**config.mk**
```make
export PLATFORM = asap7
export DESIGN_NAME = axi_cmd_arbiter_flat
export DESIGN_NICKNAME = d
export VERILOG_FILES = /design/src/rtl/axi_ctrl_pkg.sv /design/src/rtl/axi_cmd_arbiter_if.sv /design/src/rtl/axi_rr_pick.sv /design/src/rtl/axi_cmd_arbiter.sv /design/src/flat_wrapper.sv
export SDC_FILE = /design/constraint.sdc
export NUM_CORES = 1
export LEC_CHECK = 0
export BUFFER_PORTS_ARGS = -buffer_cell BUFx2_ASAP7_75t_R
export CAP_MARGIN = 20
export CORE_AREA = 1 1 15.6 15.8
export CORNER = BC
export DETAILED_ROUTE_END_ITERATION = 16
export DIE_AREA = 0 0 16.6 16.8
export GPL_ROUTABILITY_DRIVEN = 0
export PLACE_DENSITY = 0.75
export SETUP_SLACK_MARGIN = 2.0
export SYNTH_ARGS = -nofsm -noshare
export SYNTH_HDL_FRONTEND = slang
export SYNTH_SLANG_ARGS = --single-unit
```
**constraint.sdc**
```tcl
# times in ps, capacitances in fF
create_clock -name clk -period 254 [get_ports clk]
set_clock_uncertainty 20 [all_clocks]
set_input_delay 38.1 -clock clk [delete_from_list [all_inputs] [get_ports clk]]
set_output_delay 38.1 -clock clk [all_outputs]
set_load 1 [all_outputs]
```
**src/rtl/axi_ctrl_pkg.sv**
```systemverilog
// Shared types and constants for the command arbiter and its neighbours.
// Holds the arbiter FSM encoding and the 2-bit AXI response codes.
package axi_ctrl_pkg;

   typedef enum logic [1:0] {
      ARB_IDLE  = 2'd0,
      ARB_ISSUE = 2'd1,
      ARB_WAIT  = 2'd2
   } arb_state_t;

   localparam logic [1:0] RESP_OKAY   = 2'b00;
   localparam logic [1:0] RESP_EXOKAY = 2'b01;
   localparam logic [1:0] RESP_SLVERR = 2'b10;
   localparam logic [1:0] RESP_DECERR = 2'b11;

endpackage

```
**src/rtl/axi_cmd_arbiter_if.sv**
```systemverilog
// Bundle of requester-side and downstream-side signals around the command arbiter.
// The slave modport is the arbiter's view; master is the surrounding system's view.
interface axi_cmd_arbiter_if #(
   parameter int NUM_REQ    = 4,
   parameter int ADDR_WIDTH = 32,
   parameter int DATA_WIDTH = 32
);
   localparam int STRB_WIDTH = DATA_WIDTH / 8;

   logic [NUM_REQ-1:0]            req_valid;
   logic [NUM_REQ-1:0]            req_ready;
   logic [NUM_REQ-1:0]            req_write;
   logic [NUM_REQ*ADDR_WIDTH-1:0] req_addr;
   logic [NUM_REQ*DATA_WIDTH-1:0] req_wdata;
   logic [NUM_REQ*STRB_WIDTH-1:0] req_wstrb;
   logic [NUM_REQ*8-1:0]          req_len;
   logic [NUM_REQ-1:0]            req_rvalid;
   logic [NUM_REQ-1:0]            req_rready;
   logic [DATA_WIDTH-1:0]         req_rdata;
   logic [1:0]                    req_resp;
   logic [NUM_REQ-1:0]            req_done;

   logic                          m_cmd_valid;
   logic                          m_cmd_ready;
   logic                          m_cmd_write;
   logic [ADDR_WIDTH-1:0]         m_cmd_addr;
   logic [DATA_WIDTH-1:0]         m_cmd_wdata;
   logic [STRB_WIDTH-1:0]         m_cmd_wstrb;
   logic [7:0]                    m_cmd_len;
   logic [DATA_WIDTH-1:0]         m_cmd_rdata;
   logic                          m_cmd_rvalid;
   logic                          m_cmd_rready;
   logic [1:0]                    m_cmd_resp;
   logic                          m_cmd_done;

   modport slave (
      input  req_valid, req_write, req_addr, req_wdata, req_wstrb, req_len, req_rready,
      output req_ready, req_rvalid, req_rdata, req_resp, req_done,
      output m_cmd_valid, m_cmd_write, m_cmd_addr, m_cmd_wdata, m_cmd_wstrb, m_cmd_len,
      output m_cmd_rready,
      input  m_cmd_ready, m_cmd_rdata, m_cmd_rvalid, m_cmd_resp, m_cmd_done
   );

   modport master (
      output req_valid, req_write, req_addr, req_wdata, req_wstrb, req_len, req_rready,
      input  req_ready, req_rvalid, req_rdata, req_resp, req_done,
      input  m_cmd_valid, m_cmd_write, m_cmd_addr, m_cmd_wdata, m_cmd_wstrb, m_cmd_len,
      input  m_cmd_rready,
      output m_cmd_ready, m_cmd_rdata, m_cmd_rvalid, m_cmd_resp, m_cmd_done
   );

endinterface

```
**src/rtl/axi_rr_pick.sv**
```systemverilog
// Combinational round-robin picker: scans ptr+1, ptr+2, ... modulo NUM_REQ
// and returns the first requesting index.
module axi_rr_pick #(
   parameter int NUM_REQ = 4,
   localparam int IDX_W  = $clog2(NUM_REQ)
) (
   input  logic [NUM_REQ-1:0] req,
   input  logic [IDX_W-1:0]   ptr,
   output logic [IDX_W-1:0]   winner,
   output logic               any
);

   logic [IDX_W-1:0] idx;

   // The !any guard makes the earliest index in the rotated order win.
   always_comb begin
      winner = '0;
      any    = 1'b0;
      idx    = '0;
      for (int k = 1; k <= NUM_REQ; k++) begin
         idx = IDX_W'((int'(ptr) + k) % NUM_REQ);
         if (!any && req[idx]) begin
            winner = idx;
            any    = 1'b1;
         end
      end
   end

endmodule

```
**src/rtl/axi_cmd_arbiter.sv**
```systemverilog
// Round-robin arbiter funnelling NUM_REQ command requesters onto one downstream
// command port; one transaction is owned end to end before the next arbitration.
module axi_cmd_arbiter
   import axi_ctrl_pkg::*;
#(
   parameter int NUM_REQ    = 4,
   parameter int ADDR_WIDTH = 32,
   parameter int DATA_WIDTH = 32,
   localparam int IDX_W     = $clog2(NUM_REQ)
) (
   input  logic               clk,
   input  logic               rst,
   axi_cmd_arbiter_if.slave   bus,
   output logic [IDX_W-1:0]   grant_id,
   output logic               busy
);

   localparam int STRB_WIDTH = DATA_WIDTH / 8;

   if (NUM_REQ < 2 || NUM_REQ > 16) begin : g_bad_num_req
      $error("axi_cmd_arbiter: NUM_REQ must be in 2..16");
   end

   arb_state_t         state;
   logic [IDX_W-1:0]   last_grant;
   logic [IDX_W-1:0]   pick_idx;
   logic               pick_any;
   logic [NUM_REQ-1:0] grant_oh;

   logic [ADDR_WIDTH-1:0] addr_arr  [NUM_REQ];
   logic [DATA_WIDTH-1:0] wdata_arr [NUM_REQ];
   logic [STRB_WIDTH-1:0] wstrb_arr [NUM_REQ];
   logic [7:0]            len_arr   [NUM_REQ];

   // Unpack the flat per-requester buses so the mux below indexes by grant_id.
   for (genvar i = 0; i < NUM_REQ; i++) begin : g_unpack
      assign addr_arr[i]  = bus.req_addr[i*ADDR_WIDTH +: ADDR_WIDTH];
      assign wdata_arr[i] = bus.req_wdata[i*DATA_WIDTH +: DATA_WIDTH];
      assign wstrb_arr[i] = bus.req_wstrb[i*STRB_WIDTH +: STRB_WIDTH];
      assign len_arr[i]   = bus.req_len[i*8 +: 8];
   end

   axi_rr_pick #(.NUM_REQ(NUM_REQ)) u_pick (
      .req    (bus.req_valid),
      .ptr    (last_grant),
      .winner (pick_idx),
      .any    (pick_any)
   );

   // last_grant only advances on completion, so an abandoned transaction
   // leaves the rotation where it was.
   always_ff @(posedge clk) begin
      if (rst) begin
         state      <= ARB_IDLE;
         grant_id   <= '0;
         last_grant <= IDX_W'(NUM_REQ - 1);
      end else begin
         unique case (state)
            ARB_IDLE: begin
               if (pick_any) begin
                  grant_id <= pick_idx;
                  state    <= ARB_ISSUE;
               end
            end
            ARB_ISSUE: begin
               if (bus.m_cmd_ready) begin
                  state <= ARB_WAIT;
               end
            end
            ARB_WAIT: begin
               if (bus.m_cmd_done) begin
                  last_grant <= grant_id;
                  state      <= ARB_IDLE;
               end
            end
            default: state <= ARB_IDLE;
         endcase
      end
   end

   assign grant_oh      = NUM_REQ'(1) << grant_id;
   assign busy          = (state != ARB_IDLE);
   assign bus.req_rdata = bus.m_cmd_rdata;
   assign bus.req_resp  = bus.m_cmd_resp;

   // Everything routed to or from the owner is gated by state, so
   // downstream activity outside WAIT never leaks through.
   always_comb begin
      bus.m_cmd_valid  = 1'b0;
      bus.m_cmd_write  = 1'b0;
      bus.m_cmd_addr   = '0;
      bus.m_cmd_wdata  = '0;
      bus.m_cmd_wstrb  = '0;
      bus.m_cmd_len    = '0;
      bus.m_cmd_rready = 1'b0;
      bus.req_ready    = '0;
      bus.req_rvalid   = '0;
      bus.req_done     = '0;
      if (state == ARB_ISSUE) begin
         bus.m_cmd_valid = 1'b1;
         bus.m_cmd_write = bus.req_write[grant_id];
         bus.m_cmd_addr  = addr_arr[grant_id];
         bus.m_cmd_wdata = wdata_arr[grant_id];
         bus.m_cmd_wstrb = wstrb_arr[grant_id];
         bus.m_cmd_len   = len_arr[grant_id];
         bus.req_ready   = grant_oh & {NUM_REQ{bus.m_cmd_ready}};
      end
      if (state == ARB_WAIT) begin
         bus.m_cmd_rready = bus.req_rready[grant_id];
         bus.req_rvalid   = grant_oh & {NUM_REQ{bus.m_cmd_rvalid}};
         bus.req_done     = grant_oh & {NUM_REQ{bus.m_cmd_done}};
      end
   end

endmodule

```
**src/flat_wrapper.sv**
```systemverilog
// flat-port wrapper written by rule: the top's interface ports become plain ports
module axi_cmd_arbiter_flat import axi_ctrl_pkg::*;
#(
   parameter int NUM_REQ    = 4,
   parameter int ADDR_WIDTH = 32,
   parameter int DATA_WIDTH = 32,
   localparam int IDX_W     = $clog2(NUM_REQ)
)
  (clk, rst, grant_id, busy, bus_req_valid, bus_req_write, bus_req_addr, bus_req_wdata, bus_req_wstrb, bus_req_len, bus_req_rready, bus_req_ready, bus_req_rvalid, bus_req_rdata, bus_req_resp, bus_req_done, bus_m_cmd_valid, bus_m_cmd_write, bus_m_cmd_addr, bus_m_cmd_wdata, bus_m_cmd_wstrb, bus_m_cmd_len, bus_m_cmd_rready, bus_m_cmd_ready, bus_m_cmd_rdata, bus_m_cmd_rvalid, bus_m_cmd_resp, bus_m_cmd_done);
  axi_cmd_arbiter_if #(.NUM_REQ(NUM_REQ), .ADDR_WIDTH(ADDR_WIDTH), .DATA_WIDTH(DATA_WIDTH)) bus_i ();
  input  logic clk;
  input  logic rst;
  output logic [IDX_W-1:0] grant_id;
  output logic busy;
  input wire logic [$bits(bus_i.req_valid)-1:0] bus_req_valid;
  input wire logic [$bits(bus_i.req_write)-1:0] bus_req_write;
  input wire logic [$bits(bus_i.req_addr)-1:0] bus_req_addr;
  input wire logic [$bits(bus_i.req_wdata)-1:0] bus_req_wdata;
  input wire logic [$bits(bus_i.req_wstrb)-1:0] bus_req_wstrb;
  input wire logic [$bits(bus_i.req_len)-1:0] bus_req_len;
  input wire logic [$bits(bus_i.req_rready)-1:0] bus_req_rready;
  output wire logic [$bits(bus_i.req_ready)-1:0] bus_req_ready;
  output wire logic [$bits(bus_i.req_rvalid)-1:0] bus_req_rvalid;
  output wire logic [$bits(bus_i.req_rdata)-1:0] bus_req_rdata;
  output wire logic [$bits(bus_i.req_resp)-1:0] bus_req_resp;
  output wire logic [$bits(bus_i.req_done)-1:0] bus_req_done;
  output wire logic [$bits(bus_i.m_cmd_valid)-1:0] bus_m_cmd_valid;
  output wire logic [$bits(bus_i.m_cmd_write)-1:0] bus_m_cmd_write;
  output wire logic [$bits(bus_i.m_cmd_addr)-1:0] bus_m_cmd_addr;
  output wire logic [$bits(bus_i.m_cmd_wdata)-1:0] bus_m_cmd_wdata;
  output wire logic [$bits(bus_i.m_cmd_wstrb)-1:0] bus_m_cmd_wstrb;
  output wire logic [$bits(bus_i.m_cmd_len)-1:0] bus_m_cmd_len;
  output wire logic [$bits(bus_i.m_cmd_rready)-1:0] bus_m_cmd_rready;
  input wire logic [$bits(bus_i.m_cmd_ready)-1:0] bus_m_cmd_ready;
  input wire logic [$bits(bus_i.m_cmd_rdata)-1:0] bus_m_cmd_rdata;
  input wire logic [$bits(bus_i.m_cmd_rvalid)-1:0] bus_m_cmd_rvalid;
  input wire logic [$bits(bus_i.m_cmd_resp)-1:0] bus_m_cmd_resp;
  input wire logic [$bits(bus_i.m_cmd_done)-1:0] bus_m_cmd_done;
  assign bus_i.req_valid = bus_req_valid;
  assign bus_i.req_write = bus_req_write;
  assign bus_i.req_addr = bus_req_addr;
  assign bus_i.req_wdata = bus_req_wdata;
  assign bus_i.req_wstrb = bus_req_wstrb;
  assign bus_i.req_len = bus_req_len;
  assign bus_i.req_rready = bus_req_rready;
  assign bus_req_ready = bus_i.req_ready;
  assign bus_req_rvalid = bus_i.req_rvalid;
  assign bus_req_rdata = bus_i.req_rdata;
  assign bus_req_resp = bus_i.req_resp;
  assign bus_req_done = bus_i.req_done;
  assign bus_m_cmd_valid = bus_i.m_cmd_valid;
  assign bus_m_cmd_write = bus_i.m_cmd_write;
  assign bus_m_cmd_addr = bus_i.m_cmd_addr;
  assign bus_m_cmd_wdata = bus_i.m_cmd_wdata;
  assign bus_m_cmd_wstrb = bus_i.m_cmd_wstrb;
  assign bus_m_cmd_len = bus_i.m_cmd_len;
  assign bus_m_cmd_rready = bus_i.m_cmd_rready;
  assign bus_i.m_cmd_ready = bus_m_cmd_ready;
  assign bus_i.m_cmd_rdata = bus_m_cmd_rdata;
  assign bus_i.m_cmd_rvalid = bus_m_cmd_rvalid;
  assign bus_i.m_cmd_resp = bus_m_cmd_resp;
  assign bus_i.m_cmd_done = bus_m_cmd_done;
  axi_cmd_arbiter #(.NUM_REQ(NUM_REQ), .ADDR_WIDTH(ADDR_WIDTH), .DATA_WIDTH(DATA_WIDTH)) u_core (.clk(clk), .rst(rst), .bus(bus_i), .grant_id(grant_id), .busy(busy));
endmodule
```
# After elaboration in Yosys (flattened, before gate mapping)
# Cells that the tools add are included.
# op_classes
order_cmp	6
shift	1
n_mux	46
eq_ne	5
add_sub_neg	4
bitwise_logic	4
reduce_logical	11
# op_table
operator	n
two-way mux 32 bit	6
binary-select mux 32 bit (select 2 bit)	2
two-way mux 4 bit	6
two-way mux 8 bit	3
binary-select mux 8 bit (select 2 bit)	1
< comparator 2 x 3 -> 1 bit, second input constant	5
two-way mux 2 bit	7
two-way mux 1 bit	13
AND 4 bit	3
binary-select mux 1 bit (select 2 bit)	6
binary-select mux 4 bit (select 2 bit)	1
case mux 2 bit (3 select lines)	1
adder 2 x 1 -> 2 bit, second input constant	2
adder 2 bit, second input constant	2
!= test 2 bit, second input constant	2
AND reduction 2 bit	2
<< shifter 1 x 2 -> 4 bit, first input constant	1
greater-or-equal comparator 3 bit, second input constant	1
logical AND 1 bit	3
zero test 1 bit	3
inverter 2 -> 3 bit	1
AND reduction 3 bit	1
== test 2 x 1 -> 1 bit, second input constant	1
== test 2 bit, second input constant	1
other kinds (3)	3
# word_totals
wordCells	80
register_bits	6
output_inout_bits	128
in_bits	355

# Logic depth before layout (Yosys ltp)
# Gate-level depths: netlist of the first run.
# depth
depth_word	15
ltp_mapped	6
ltp_nobuf	5

# Cells and area by module
# Synthesis of the first run repeated with hierarchy kept, for this count alone.
# unflattened
cells_unflattened	543
hier_area_um2	54.675
# modules_own_cells
mod	seq_area_each_um2	cells_per_inst	instances	area_per_inst_um2
axi_cmd_arbiter	1.750	527	1	53.377
axi_rr_pick	0.000	16	1	1.298

# Worst setup path after synthesis of the first run
# Ideal clock, no wire load.
# synth_timing
path_kind	reg2out
start	register u_core.grant_id[0]
end	output bus_m_cmd_addr[16]
stages_incl_launch_ff	7
required_time_ps	195.9
path_slack_ps	41.4
n_path_buf	3
t_arrival_ps	154.5
cell_sequence	DFFHQNx1 > INVx2 > BUFx4f > BUFx6f > BUFx2 > AO21x1 > OA211x2
# synth_via
elab_chain_len	5
# synth_lines
element	line	text
start, declared	axi_cmd_arbiter.sv:14	output logic [IDX_W-1:0] grant_id,
start signal, assigned	axi_cmd_arbiter.sv:61	grant_id <= pick_idx;
inverter 2 -> 3 bit (not written as such)	axi_cmd_arbiter.sv:102	bus.m_cmd_addr = addr_arr[grant_id];
binary-select mux 32 bit (select 2 bit)	axi_cmd_arbiter.sv:102	
two-way mux 32 bit (not written as such) (2 in a row)	axi_cmd_arbiter.sv:102	
two-way mux 32 bit	axi_cmd_arbiter.sv:99	if (state == ARB_ISSUE) begin
end, declared	flat_wrapper.sv:29	output wire logic [$bits(bus_i.m_cmd_addr)-1:0] bus_m_cmd_addr;
# Every way passes these cells. The select of a mux whose other input is x is not followed.

# Worst setup path in the final report of the first run
# layout_timing
start	register u_core.grant_id[0]
end	output bus_m_cmd_addr[21]
# Same word-level chain as after synthesis.

==> flow_metrics.env, run 1 <==
export IMPL_drt_first_pass_iters=4
export IMPL_synth_top_area_share_pct=24.17
export IMPL_layout_cells_non_filler=1094
export IMPL_root_buffer="BUFx4"
export IMPL_clockBufferDepth=2
export IMPL_min_to="u_core.state[1]"
export IMPL_place_ws_ps=3.227
export IMPL_rsz0062_at_grt="yes"
export IMPL_n_antenna_cell=0
export IMPL_ys_types=23
export IMPL_relSlewSlack_pct=70.06
export IMPL_final_hold_viol_count=0
export IMPL_yosysMostFrequentCell="AND2x2"
export IMPL_required_ps=196
export IMPL_cts_tree="built"
export IMPL_gr_usage_all_layers_pct=9.862
export IMPL_mappedNetlistArea_sq_um=57.91
export IMPL_via_count=7403
export IMPL_dieWidth_um=16.60
export IMPL_area_delta_synth_final_pct=53.98
export IMPL_period_share_pct=110.8
export IMPL_synth_avg_cell_area_sq_um=0.09222
export IMPL_cp_max_fo=38
export IMPL_fin_util_pct=42.10
export IMPL_synth_commonest_cells="AND2x2 (160), AO21x1 (159), OR2x2 (81), BUFx2 (80), OA211x2 (80)"
export IMPL_ys_flop_type="DFFHQNx1"
export IMPL_hold_start="bus_m_cmd_done"
export IMPL_drive_above_1_share_pct=79.61
export IMPL_post_route_drc_count=0
export IMPL_yosys_warnings=1
export IMPL_boundaryPins=483
export IMPL_core_sq_um=211.8
export IMPL_cp_start_kind="flip-flop"
export IMPL_ys_async_sr_fraction_pct=0
export IMPL_vdd_drop_max_mv=2.090
export IMPL_die_area_sq_um=278.9
export IMPL_die_y_um=16.80
export IMPL_portBuffers=414
export IMPL_clock_fmax_mhz=3555
export IMPL_overflow=0
export IMPL_powerDensity_nw_per_um2=9458
export IMPL_syn_inst=628
export IMPL_htreeDepth=1
export IMPL_hp_class="primary input to flip-flop"
export IMPL_synth_nets=983
export IMPL_drtAntennaViolNets=0
export IMPL_maxCapViolations=0
export IMPL_final_nets=1342
export IMPL_wl_um=2444
export IMPL_synth_seq_area_share_pct=3.021
export IMPL_min_period_ps=281.3
export IMPL_drt_vias_per_instance=6.767
export IMPL_grt_max_degree=46
export IMPL_yosys_area_top_type="AND2x2"
export IMPL_clkTransAtPathRegs_ps=10
export IMPL_r2r_slack_ps=88
export IMPL_final_setup_viol_count=78
export IMPL_final_setup_tns_ps=-1712
export IMPL_r2r_cells=5
export IMPL_cts_sinks=6
export IMPL_setup_slack_ps=-27.32
export IMPL_p_leak_nw=67.34
export IMPL_status="complete, but fails checks"
export IMPL_grt_pass1_vias=7001
export IMPL_drv_slew=0
export IMPL_synth_seq_cells=6
export IMPL_num_rows=54
export IMPL_crit_arrival_ps=223
export IMPL_drtIter0Drc=131
export IMPL_crit_type="flip-flop to primary output"
export IMPL_r2r_start="u_core.grant_id[0]"
export IMPL_whs_ps=3.566
export IMPL_grt_pass1_wl_um=3554
export IMPL_cts_made_buffers=3
export IMPL_synth_area_top_cells="AND2x2 (24%), AO21x1 (24%), OA211x2 (16%), OR2x2 (12%), BUFx2 (10%)"
export IMPL_clock_latency_ps=35
export IMPL_r2r_end="u_core.last_grant[0]"
export IMPL_tightest_slew_ps=95.79
export IMPL_dpl_hpwl_um=2062
export IMPL_failed_checks="setup timing"
export IMPL_end_kind="primary output"
export IMPL_start_util_pct=27.34
export IMPL_min_path_cells=4
export IMPL_place_inst=1086
export IMPL_routedWlPerCell_um=2.234
## kinds of logic (layout without fill, tap and decap cells)
kind of cell | after synthesis | in the layout | share of synthesized area, %
compound gates | 249 | 249 | 42.42
buf+inv | 108 | 466 | 14.27
simple gates | 265 | 265 | 40.28
flops | 6 | 6 | 3.021
## critical path, cell delays in order, from the launching register on
cell and delay [ps]:
DFFHQNx3 50, BUFx12f 18, INVx6 11, BUFx12f 17, AO21x1 22, OR2x2 16
OA211x2 25, BUFx2 15
## final cells by class
class / count / area (sq um)
Timing Repair Buffer: 453 / 35.41
Clock buffer: 4 / 0.3791
Inverter: 9 / 0.4811
Multi-Input combinational cell: 514 / 47.95
Fill cell: 1126 / 122.6
Sequential cell: 6 / 1.793
Tap cell: 108 / 3.149
## registers in the layout, indices dropped and copies added, names as in the netlist
register           count
u_core.state           2
u_core.grant_id        2
u_core.last_grant      2
## layer usage
layer,GRT usage (%),wire [um],vias up
M1,-,-,2850
M3,16.41,951,725
M7,0,0,-
M5,6.533,307,28
M4,5.090,364,309
M6,1.270,32,0
M2,20.32,788,3491
## timing repair
item	4_1_cts	5_1_grt
endpoints found under the setup margin	78	81
pin swaps	3	17
gates cloned	0	1
hold endpoints to repair	2	0
setup buffers	2	0
resized for setup	22	5
hold buffers	1	0
## through the flow
step                       power, W  area [sq um]
after global placement    0.0007718         87.33
after global routing      0.0008779         89.17
final                     0.0008433         89.17
after floorplan           0.0005633         57.91
after CTS                 0.0008455         88.98
after detailed placement  0.0007750         87.33
## power breakdown
part | internal (W) | total [W] | switching, W
sequential | 0.0000409 | 0.0000440 | 0.00000313
combinational | 0.000464 | 0.000750 | 0.000286
clock | 0.0000330 | 0.0000489 | 0.0000159
total | 0.000538 | 0.000843 | 0.000305
## cells in the final DEF (no fill, tap or decap)
| cell type | instances |
|---|---|
| BUFx6f | 10 |
| BUFx4f | 4 |
| AND3x1 | 9 |
| BUFx12f | 6 |
| AND2x4 | 1 |
| OR3x1 | 1 |
| AO21x1 | 159 |
| AOI21x1 | 2 |
| DFFHQNx1 | 4 |
| AND4x1 | 4 |
| OR2x2 | 81 |
| OR4x1 | 1 |
| BUFx2 | 410 |
| DFFHQNx2 | 1 |
| INVx6 | 1 |
| BUFx4 | 3 |
| AOI221x1 | 1 |
| AOI22x1 | 1 |
| INVx2 | 1 |
| BUFx3 | 24 |
| NAND2x1 | 4 |
| OA21x2 | 3 |
| DFFHQNx3 | 1 |
| AO221x1 | 3 |
| NAND3x1 | 1 |
| AND2x2 | 159 |
| INVx1 | 7 |
| OA211x2 | 80 |
| NOR2x1 | 4 |
## how the worst max path moves through the flow
stage | startpoint | slack (ps) | to | depth (start not counted)
finish | u_core.grant_id[0] | -27 | bus_m_cmd_addr[21] | 7
detailed placement | u_core.grant_id[0] | 3 | bus_m_cmd_addr[21] | 7
global placement | u_core.grant_id[0] | 6 | bus_m_cmd_addr[21] | 7
CTS | u_core.grant_id[0] | -24 | bus_m_cmd_addr[1] | 7
global route | u_core.grant_id[0] | -31 | bus_m_cmd_wstrb[3] | 7
floorplan | u_core.grant_id[0] | 41 | bus_m_cmd_addr[16] | 6
(Power assumes the default switching activity.)
==> inputs of run 2 (changes only) <==
--- a/config.mk
+++ b/config.mk
@@ -14,6 +14,7 @@
 export GPL_ROUTABILITY_DRIVEN = 0
 export PLACE_DENSITY = 0.75
 export SETUP_SLACK_MARGIN = 2.0
+export SKIP_LAST_GASP = 1
 export SYNTH_ARGS = -nofsm -noshare
 export SYNTH_HDL_FRONTEND = slang
 export SYNTH_SLANG_ARGS = --single-unit
==> run 2 against run 1 <==
  * The flow still finishes with violations (setup timing)
  * Combinational power barely moved
  * Critical path depth unchanged
  * Sequential share of layout area about the same
  * Clock-buffer cell count unchanged
  * Flip-flop and latch count unchanged
  * Total power down 0.26%
  * Largest cell class unchanged
  * Cell count unchanged
  * Critical path type unchanged
  * Worst setup slack worse by 0.14 ps
  * Critical endpoint is now bus_m_cmd_addr[20]
  * Die area unchanged
  * Via count increased by 0.62%
  * Clock power about the same
  * Register-to-register slack about the same
==> flow_metrics.env, run 2 (same netlist as run 1, synthesis figures left out) <==
export IMPL_status="complete, but fails checks"
export IMPL_failed_checks="setup timing"
export IMPL_r2r_start="u_core.grant_id[0]"
export IMPL_r2r_slack_ps=89
export IMPL_via_count=7449
export IMPL_maxCapViolations=0
export IMPL_path_cells="BUFx12f > INVx6 > BUFx12f > AO21x1 > OR2x2 > OA211x2 > BUFx2"
export IMPL_final_common_cell="BUFx2"
export IMPL_place_inst=1086
export IMPL_crit_type="flip-flop to primary output"
export IMPL_die_y_um=16.80
export IMPL_layout_cells_non_filler=1094
export IMPL_reg_top3="u_core.grant_id: 2 flops, u_core.last_grant: 2 flops, u_core.state: 2 flops"
export IMPL_drive_above_1_share_pct=79.61
export IMPL_clock_latency_ps=35
export IMPL_min_period_ps=281.5
export IMPL_final_hold_viol_count=0
export IMPL_core_sq_um=211.8
export IMPL_clkTransAtPathRegs_ps=10
export IMPL_r2r_end="u_core.last_grant[0]"
export IMPL_powerDensity_nw_per_um2=9452
export IMPL_min_to="u_core.state[1]"
export IMPL_rsz0062_at_grt="yes"
export IMPL_grt_pass1_wl_um=3553
export IMPL_drt_first_pass_iters=4
export IMPL_boundaryPins=483
export IMPL_required_ps=196
export IMPL_min_path_cells=4
export IMPL_period_share_pct=110.8
export IMPL_root_buffer="BUFx4"
export IMPL_path_delay_family="buffers and inverters"
export IMPL_die_area_sq_um=278.9
export IMPL_gr_usage_all_layers_pct=9.857
export IMPL_cts_made_buffers=3
export IMPL_clockBufferDepth=2
export IMPL_area_delta_synth_final_pct=53.68
export IMPL_drt_vias_per_instance=6.809
export IMPL_crit_arrival_ps=223
export IMPL_cts_sinks=6
export IMPL_place_ws_ps=3.227
export IMPL_relSlewSlack_pct=69.84
export IMPL_final_cell_mix="BUFx2 (416), AND2x2 (160), AO21x1 (159)"
export IMPL_overflow=0
export IMPL_n_antenna_cell=0
export IMPL_grt_max_degree=46
export IMPL_grt_pass1_vias=6997
export IMPL_cts_tree="built"
export IMPL_tightest_slew_ps=96.53
export IMPL_setup_slack_ps=-27.46
export IMPL_hold_start="bus_m_cmd_done"
export IMPL_post_route_drc_count=0
export IMPL_routedWlPerCell_um=2.240
export IMPL_start_util_pct=27.34
export IMPL_final_setup_viol_count=78
export IMPL_portBuffers=414
export IMPL_vdd_drop_max_mv=2.093
export IMPL_cp_buffers_inverters=4
export IMPL_wl_um=2451
export IMPL_dieWidth_um=16.60
export IMPL_drtIter0Drc=154
export IMPL_htreeDepth=1
export IMPL_r2r_cells=5
export IMPL_cp_max_fo=38
export IMPL_p_leak_nw=67.04
export IMPL_cp_slowest_stage_delay_ps=50
export IMPL_clock_fmax_mhz=3553
export IMPL_cp_slowest_cell="DFFHQNx3"
export IMPL_end_kind="primary output"
export IMPL_drv_slew=0
export IMPL_final_nets=1342
export IMPL_cp_start_kind="flip-flop"
export IMPL_total_power_w=0.0008412
export IMPL_crit_top_cell="BUFx12f"
export IMPL_hp_class="primary input to flip-flop"
export IMPL_num_rows=54
export IMPL_drtAntennaViolNets=0
export IMPL_dpl_hpwl_um=2062
-- run 2: cell types whose count changed in the layout (fill, tap and decap cells not counted) --
cell / before / now
BUFx2: 410 / 416
AND2x4: 1 / 0
BUFx3: 24 / 19
BUFx4f: 4 / 3
AND2x2: 159 / 160
-- run 2: area by class of cell --
type                            instances  area (sq um)
Tap cell                              108         3.149
Inverter                                9        0.4811
Sequential cell                         6         1.793
Fill cell                            1122         122.8
Multi-Input combinational cell        514         47.90
Timing Repair Buffer                  453         35.30
Clock buffer                            4        0.3791
-- run 2: metal layers --
metal  vias to the layer above  wire (um)  track usage (%)
M7                           -          0                0
M6                           0         31            1.270
M4                         303        357            5.062
M5                          26        306            6.562
M2                        3549        797            20.31
M3                         721        958            16.40
M1                        2850          -                -
-- run 2: worst max-delay path by stage --
stage,end,slack (ps),startpoint,depth (start not counted)
final,bus_m_cmd_addr[20],-27,u_core.grant_id[0],7
after global routing,bus_m_cmd_wstrb[3],-31,u_core.grant_id[0],7
after CTS,bus_m_cmd_addr[1],-24,u_core.grant_id[0],7
after detailed placement,bus_m_cmd_addr[21],3,u_core.grant_id[0],7
after global placement,bus_m_cmd_addr[21],6,u_core.grant_id[0],7
after floorplan,bus_m_cmd_addr[16],41,u_core.grant_id[0],6
-- run 2: through the flow --
stage          cell area (sq um)  hold slack [ps]  util (%)  TNS (ps)
2_1_floorplan              57.91            19.63         -         0
3_5_place_dp               87.33            33.22     41.24         0
6_report                   89.00            3.472     42.02     -1690
5_1_grt                    89.00            4.954     42.02     -2206
3_3_place_gp               87.33            33.18     41.24         0
4_1_cts                    88.84            2.822     41.95     -1587
-- run 2: tightest hold or removal path, delay by kind of cell --
| kind | cells | cell delay, ps |
|---|---|---|
| buffers and inverters | 2 | 17 |
| and+or+nand+nor | 1 | 6 |
| AOI/OAI and AO/OA | 1 | 7 |
-- run 2: repair_timing --
item	CTS	global route
setup endpoints to repair	78	81
endpoints found under the hold margin	2	0
setup buffers	2	0
resized for setup	15	4
pin swaps	2	17
cloned	0	1
hold buffers	1	0
-- run 2: report_power, final --
part           leakage (nW)  switching (W)  internal [W]  total [W]
clock network         0.272      0.0000159     0.0000330  0.0000489
logic                  65.8       0.000286      0.000462   0.000748
registers              1.01     0.00000313     0.0000409  0.0000440
total                  67.0       0.000305      0.000536   0.000841
==> inputs of run 3 (changes only) <==
--- a/config.mk
+++ b/config.mk
@@ -7,12 +7,12 @@
 export LEC_CHECK = 0
 export BUFFER_PORTS_ARGS = -buffer_cell BUFx2_ASAP7_75t_R
 export CAP_MARGIN = 20
-export CORE_AREA = 1 1 15.6 15.8
+export CORE_AREA = 1 1 15.5 15.7
 export CORNER = BC
 export DETAILED_ROUTE_END_ITERATION = 16
-export DIE_AREA = 0 0 16.6 16.8
+export DIE_AREA = 0 0 16.5 16.7
 export GPL_ROUTABILITY_DRIVEN = 0
-export PLACE_DENSITY = 0.75
+export PLACE_DENSITY = 0.76
 export SETUP_SLACK_MARGIN = 2.0
 export SKIP_LAST_GASP = 1
 export SYNTH_ARGS = -nofsm -noshare
==> run 3 against run 2 <==
  * The flow still finishes with violations (setup timing)
  * Fmax grew 0.40%
  * Sequential share of layout area is essentially flat
  * Worst hold slack gained 1.4 ps
  * Register-to-register slack barely moved
  * Critical path depth unchanged
  * First-iteration DRC count decreased by 27%
  * Clock-buffer cell count did not move
  * Total power up 0.87%
  * Cell area increased by 0.29%
  * Routed wire length shrank 2.0%
  * Critical path type unchanged
  * Critical endpoint is now bus_m_cmd_wdata[16]
  * Largest cell class unchanged
==> flow_metrics.env, run 3 (same netlist as run 1, synthesis figures left out) <==
export IMPL_cp_max_fo=24
export IMPL_clock_fmax_mhz=3567
export IMPL_final_hold_viol_count=0
export IMPL_wl_um=2403
export IMPL_final_cell_mix="BUFx2 (416), AO21x1 (159), AND2x2 (158)"
export IMPL_rsz0062_at_grt="yes"
export IMPL_final_nets=1335
export IMPL_powerDensity_nw_per_um2=9506
export IMPL_dpl_hpwl_um=1993
export IMPL_core_sq_um=211.0
export IMPL_boundaryPins=483
export IMPL_grt_max_degree=46
export IMPL_vdd_drop_max_mv=1.874
export IMPL_end_kind="primary output"
export IMPL_crit_type="flip-flop to primary output"
export IMPL_n_antenna_cell=0
export IMPL_post_route_drc_count=0
export IMPL_drt_first_pass_iters=4
export IMPL_maxCapViolations=0
export IMPL_clock_latency_ps=35
export IMPL_gr_usage_m2_pct=20.02
export IMPL_drtAntennaViolNets=0
export IMPL_cts_tree="built"
export IMPL_die_area_sq_um=275.6
export IMPL_cp_start_kind="flip-flop"
export IMPL_status="complete, but fails checks"
export IMPL_portBuffers=414
export IMPL_layout_cells_non_filler=1087
export IMPL_drtIter0Drc=112
export IMPL_clockBufferDepth=2
export IMPL_whs_ps=4.898
export IMPL_drive_above_1_share_pct=79.57
export IMPL_dieWidth_um=16.50
export IMPL_relSlewSlack_pct=69.40
export IMPL_cts_made_buffers=3
export IMPL_crit_arrival_ps=222
export IMPL_final_common_cell="BUFx2"
export IMPL_grt_pass1_wl_um=3488
export IMPL_hp_class="primary input to flip-flop"
export IMPL_via_count=7309
export IMPL_use_m4_pct=5.693
export IMPL_area_delta_synth_final_pct=54.13
export IMPL_final_setup_viol_count=78
export IMPL_routedWlPerCell_um=2.211
export IMPL_start_util_pct=27.45
export IMPL_drv_slew=0
export IMPL_place_inst=1078
export IMPL_cts_sinks=6
export IMPL_top_usage_layer="M2"
export IMPL_root_buffer="BUFx4"
export IMPL_required_ps=196
export IMPL_overflow=0
export IMPL_multi_input_area_sq_um=48.01
export IMPL_clkTransAtPathRegs_ps=9
export IMPL_gr_usage_all_layers_pct=9.726
export IMPL_tightest_slew_ps=97.91
export IMPL_min_period_ps=280.4
export IMPL_p_leak_nw=67.67
export IMPL_reg_top3="u_core.grant_id: 2 flops, u_core.last_grant: 2 flops, u_core.state: 2 flops"
export IMPL_period_share_pct=110.4
export IMPL_drt_vias_per_instance=6.724
export IMPL_num_rows=54
export IMPL_nFillCells=1084
export IMPL_setup_slack_ps=-26.35
export IMPL_grt_pass1_vias=6976
export IMPL_die_y_um=16.70
export IMPL_htreeDepth=1
export IMPL_failed_checks="setup timing"
export IMPL_grt_util_m3_pct=16.69
export IMPL_regArea_sq_um=1.793
run 3: cell types whose count changed in the layout (fill, tap and decap cells not counted), moves of 2 or more:
| cell | change |
|---|---|
| BUFx3 | -13 |
| BUFx6f | +4 |
| BUFx12f | +3 |
| AND2x2 | -2 |
| AND2x4 | +2 |
| BUFx4f | -2 |
run 3: cell type report:
type | instances | area share, %
inverter | 9 | 0.5880
multi-input combinational | 514 | 53.79
clock buffer | 4 | 0.4247
timing repair buffer | 446 | 39.66
sequential | 6 | 2.009
tap | 108 | 3.528
run 3: power breakdown:
| part | internal (W) | switching (W) | total [W] |
|---|---|---|---|
| Combinational | 0.000466 | 0.000288 | 0.000755 |
| Clock | 0.0000330 | 0.0000160 | 0.0000491 |
| Sequential | 0.0000409 | 0.00000366 | 0.0000445 |
run 3: layer usage:
layer  routed length [um]  part of all wire [%]  vias to the layer above
M6                     29                   1.2                        8
M4                    423                    18                      268
M2                    736                    31                     3430
M5                    242                    10                       36
M3                    971                    40                      731
M1                      -                     -                     2836
M7                      0                     0                        -
run 3: path summary, 6_finish.rpt:
kind | startpoint | to | slack, ps | depth (start not counted)
hold reg to reg | u_core.state[1] | u_core.state[0] | 45 | 2
hold / removal | bus_m_cmd_ready | u_core.state[1] | 5 | 3
setup / recovery | u_core.grant_id[0] | bus_m_cmd_wdata[16] | -26 | 7
setup reg to reg | u_core.state[1] | u_core.last_grant[1] | 88 | 4
run 3: stage by stage:
step	total power, W	instance area [sq um]	worst slack (ps)	setup TNS (ps)	utilization, %
after CTS	0.0008387	88.53	-22.74	-1585	41.96
after detailed placement	0.0007655	86.69	11.29	0	41.09
after global placement	0.0007632	86.69	11.86	0	41.09
final	0.0008485	89.26	-26.35	-1656	42.30
after global routing	0.0008812	89.26	-29.88	-2084	42.30
after floorplan	0.0005633	57.91	41.42	0	-
run 3: what timing repair did:
action,4_1_cts,5_1_grt
endpoints found under the setup margin,78,78
setup buffers,2,0
hold endpoints to repair,2,0
cloned,0,2
pin swaps,0,7
hold buffers,1,0
resized for setup,22,12
run 3: worst max-delay path, cell delays in order (launching register included):
cell      delay, ps
DFFHQNx3         52
BUFx12f          20
BUFx12f          17
AND2x2           18
AO21x1           18
OR2x2            17
OA211x2          25
BUFx2            15
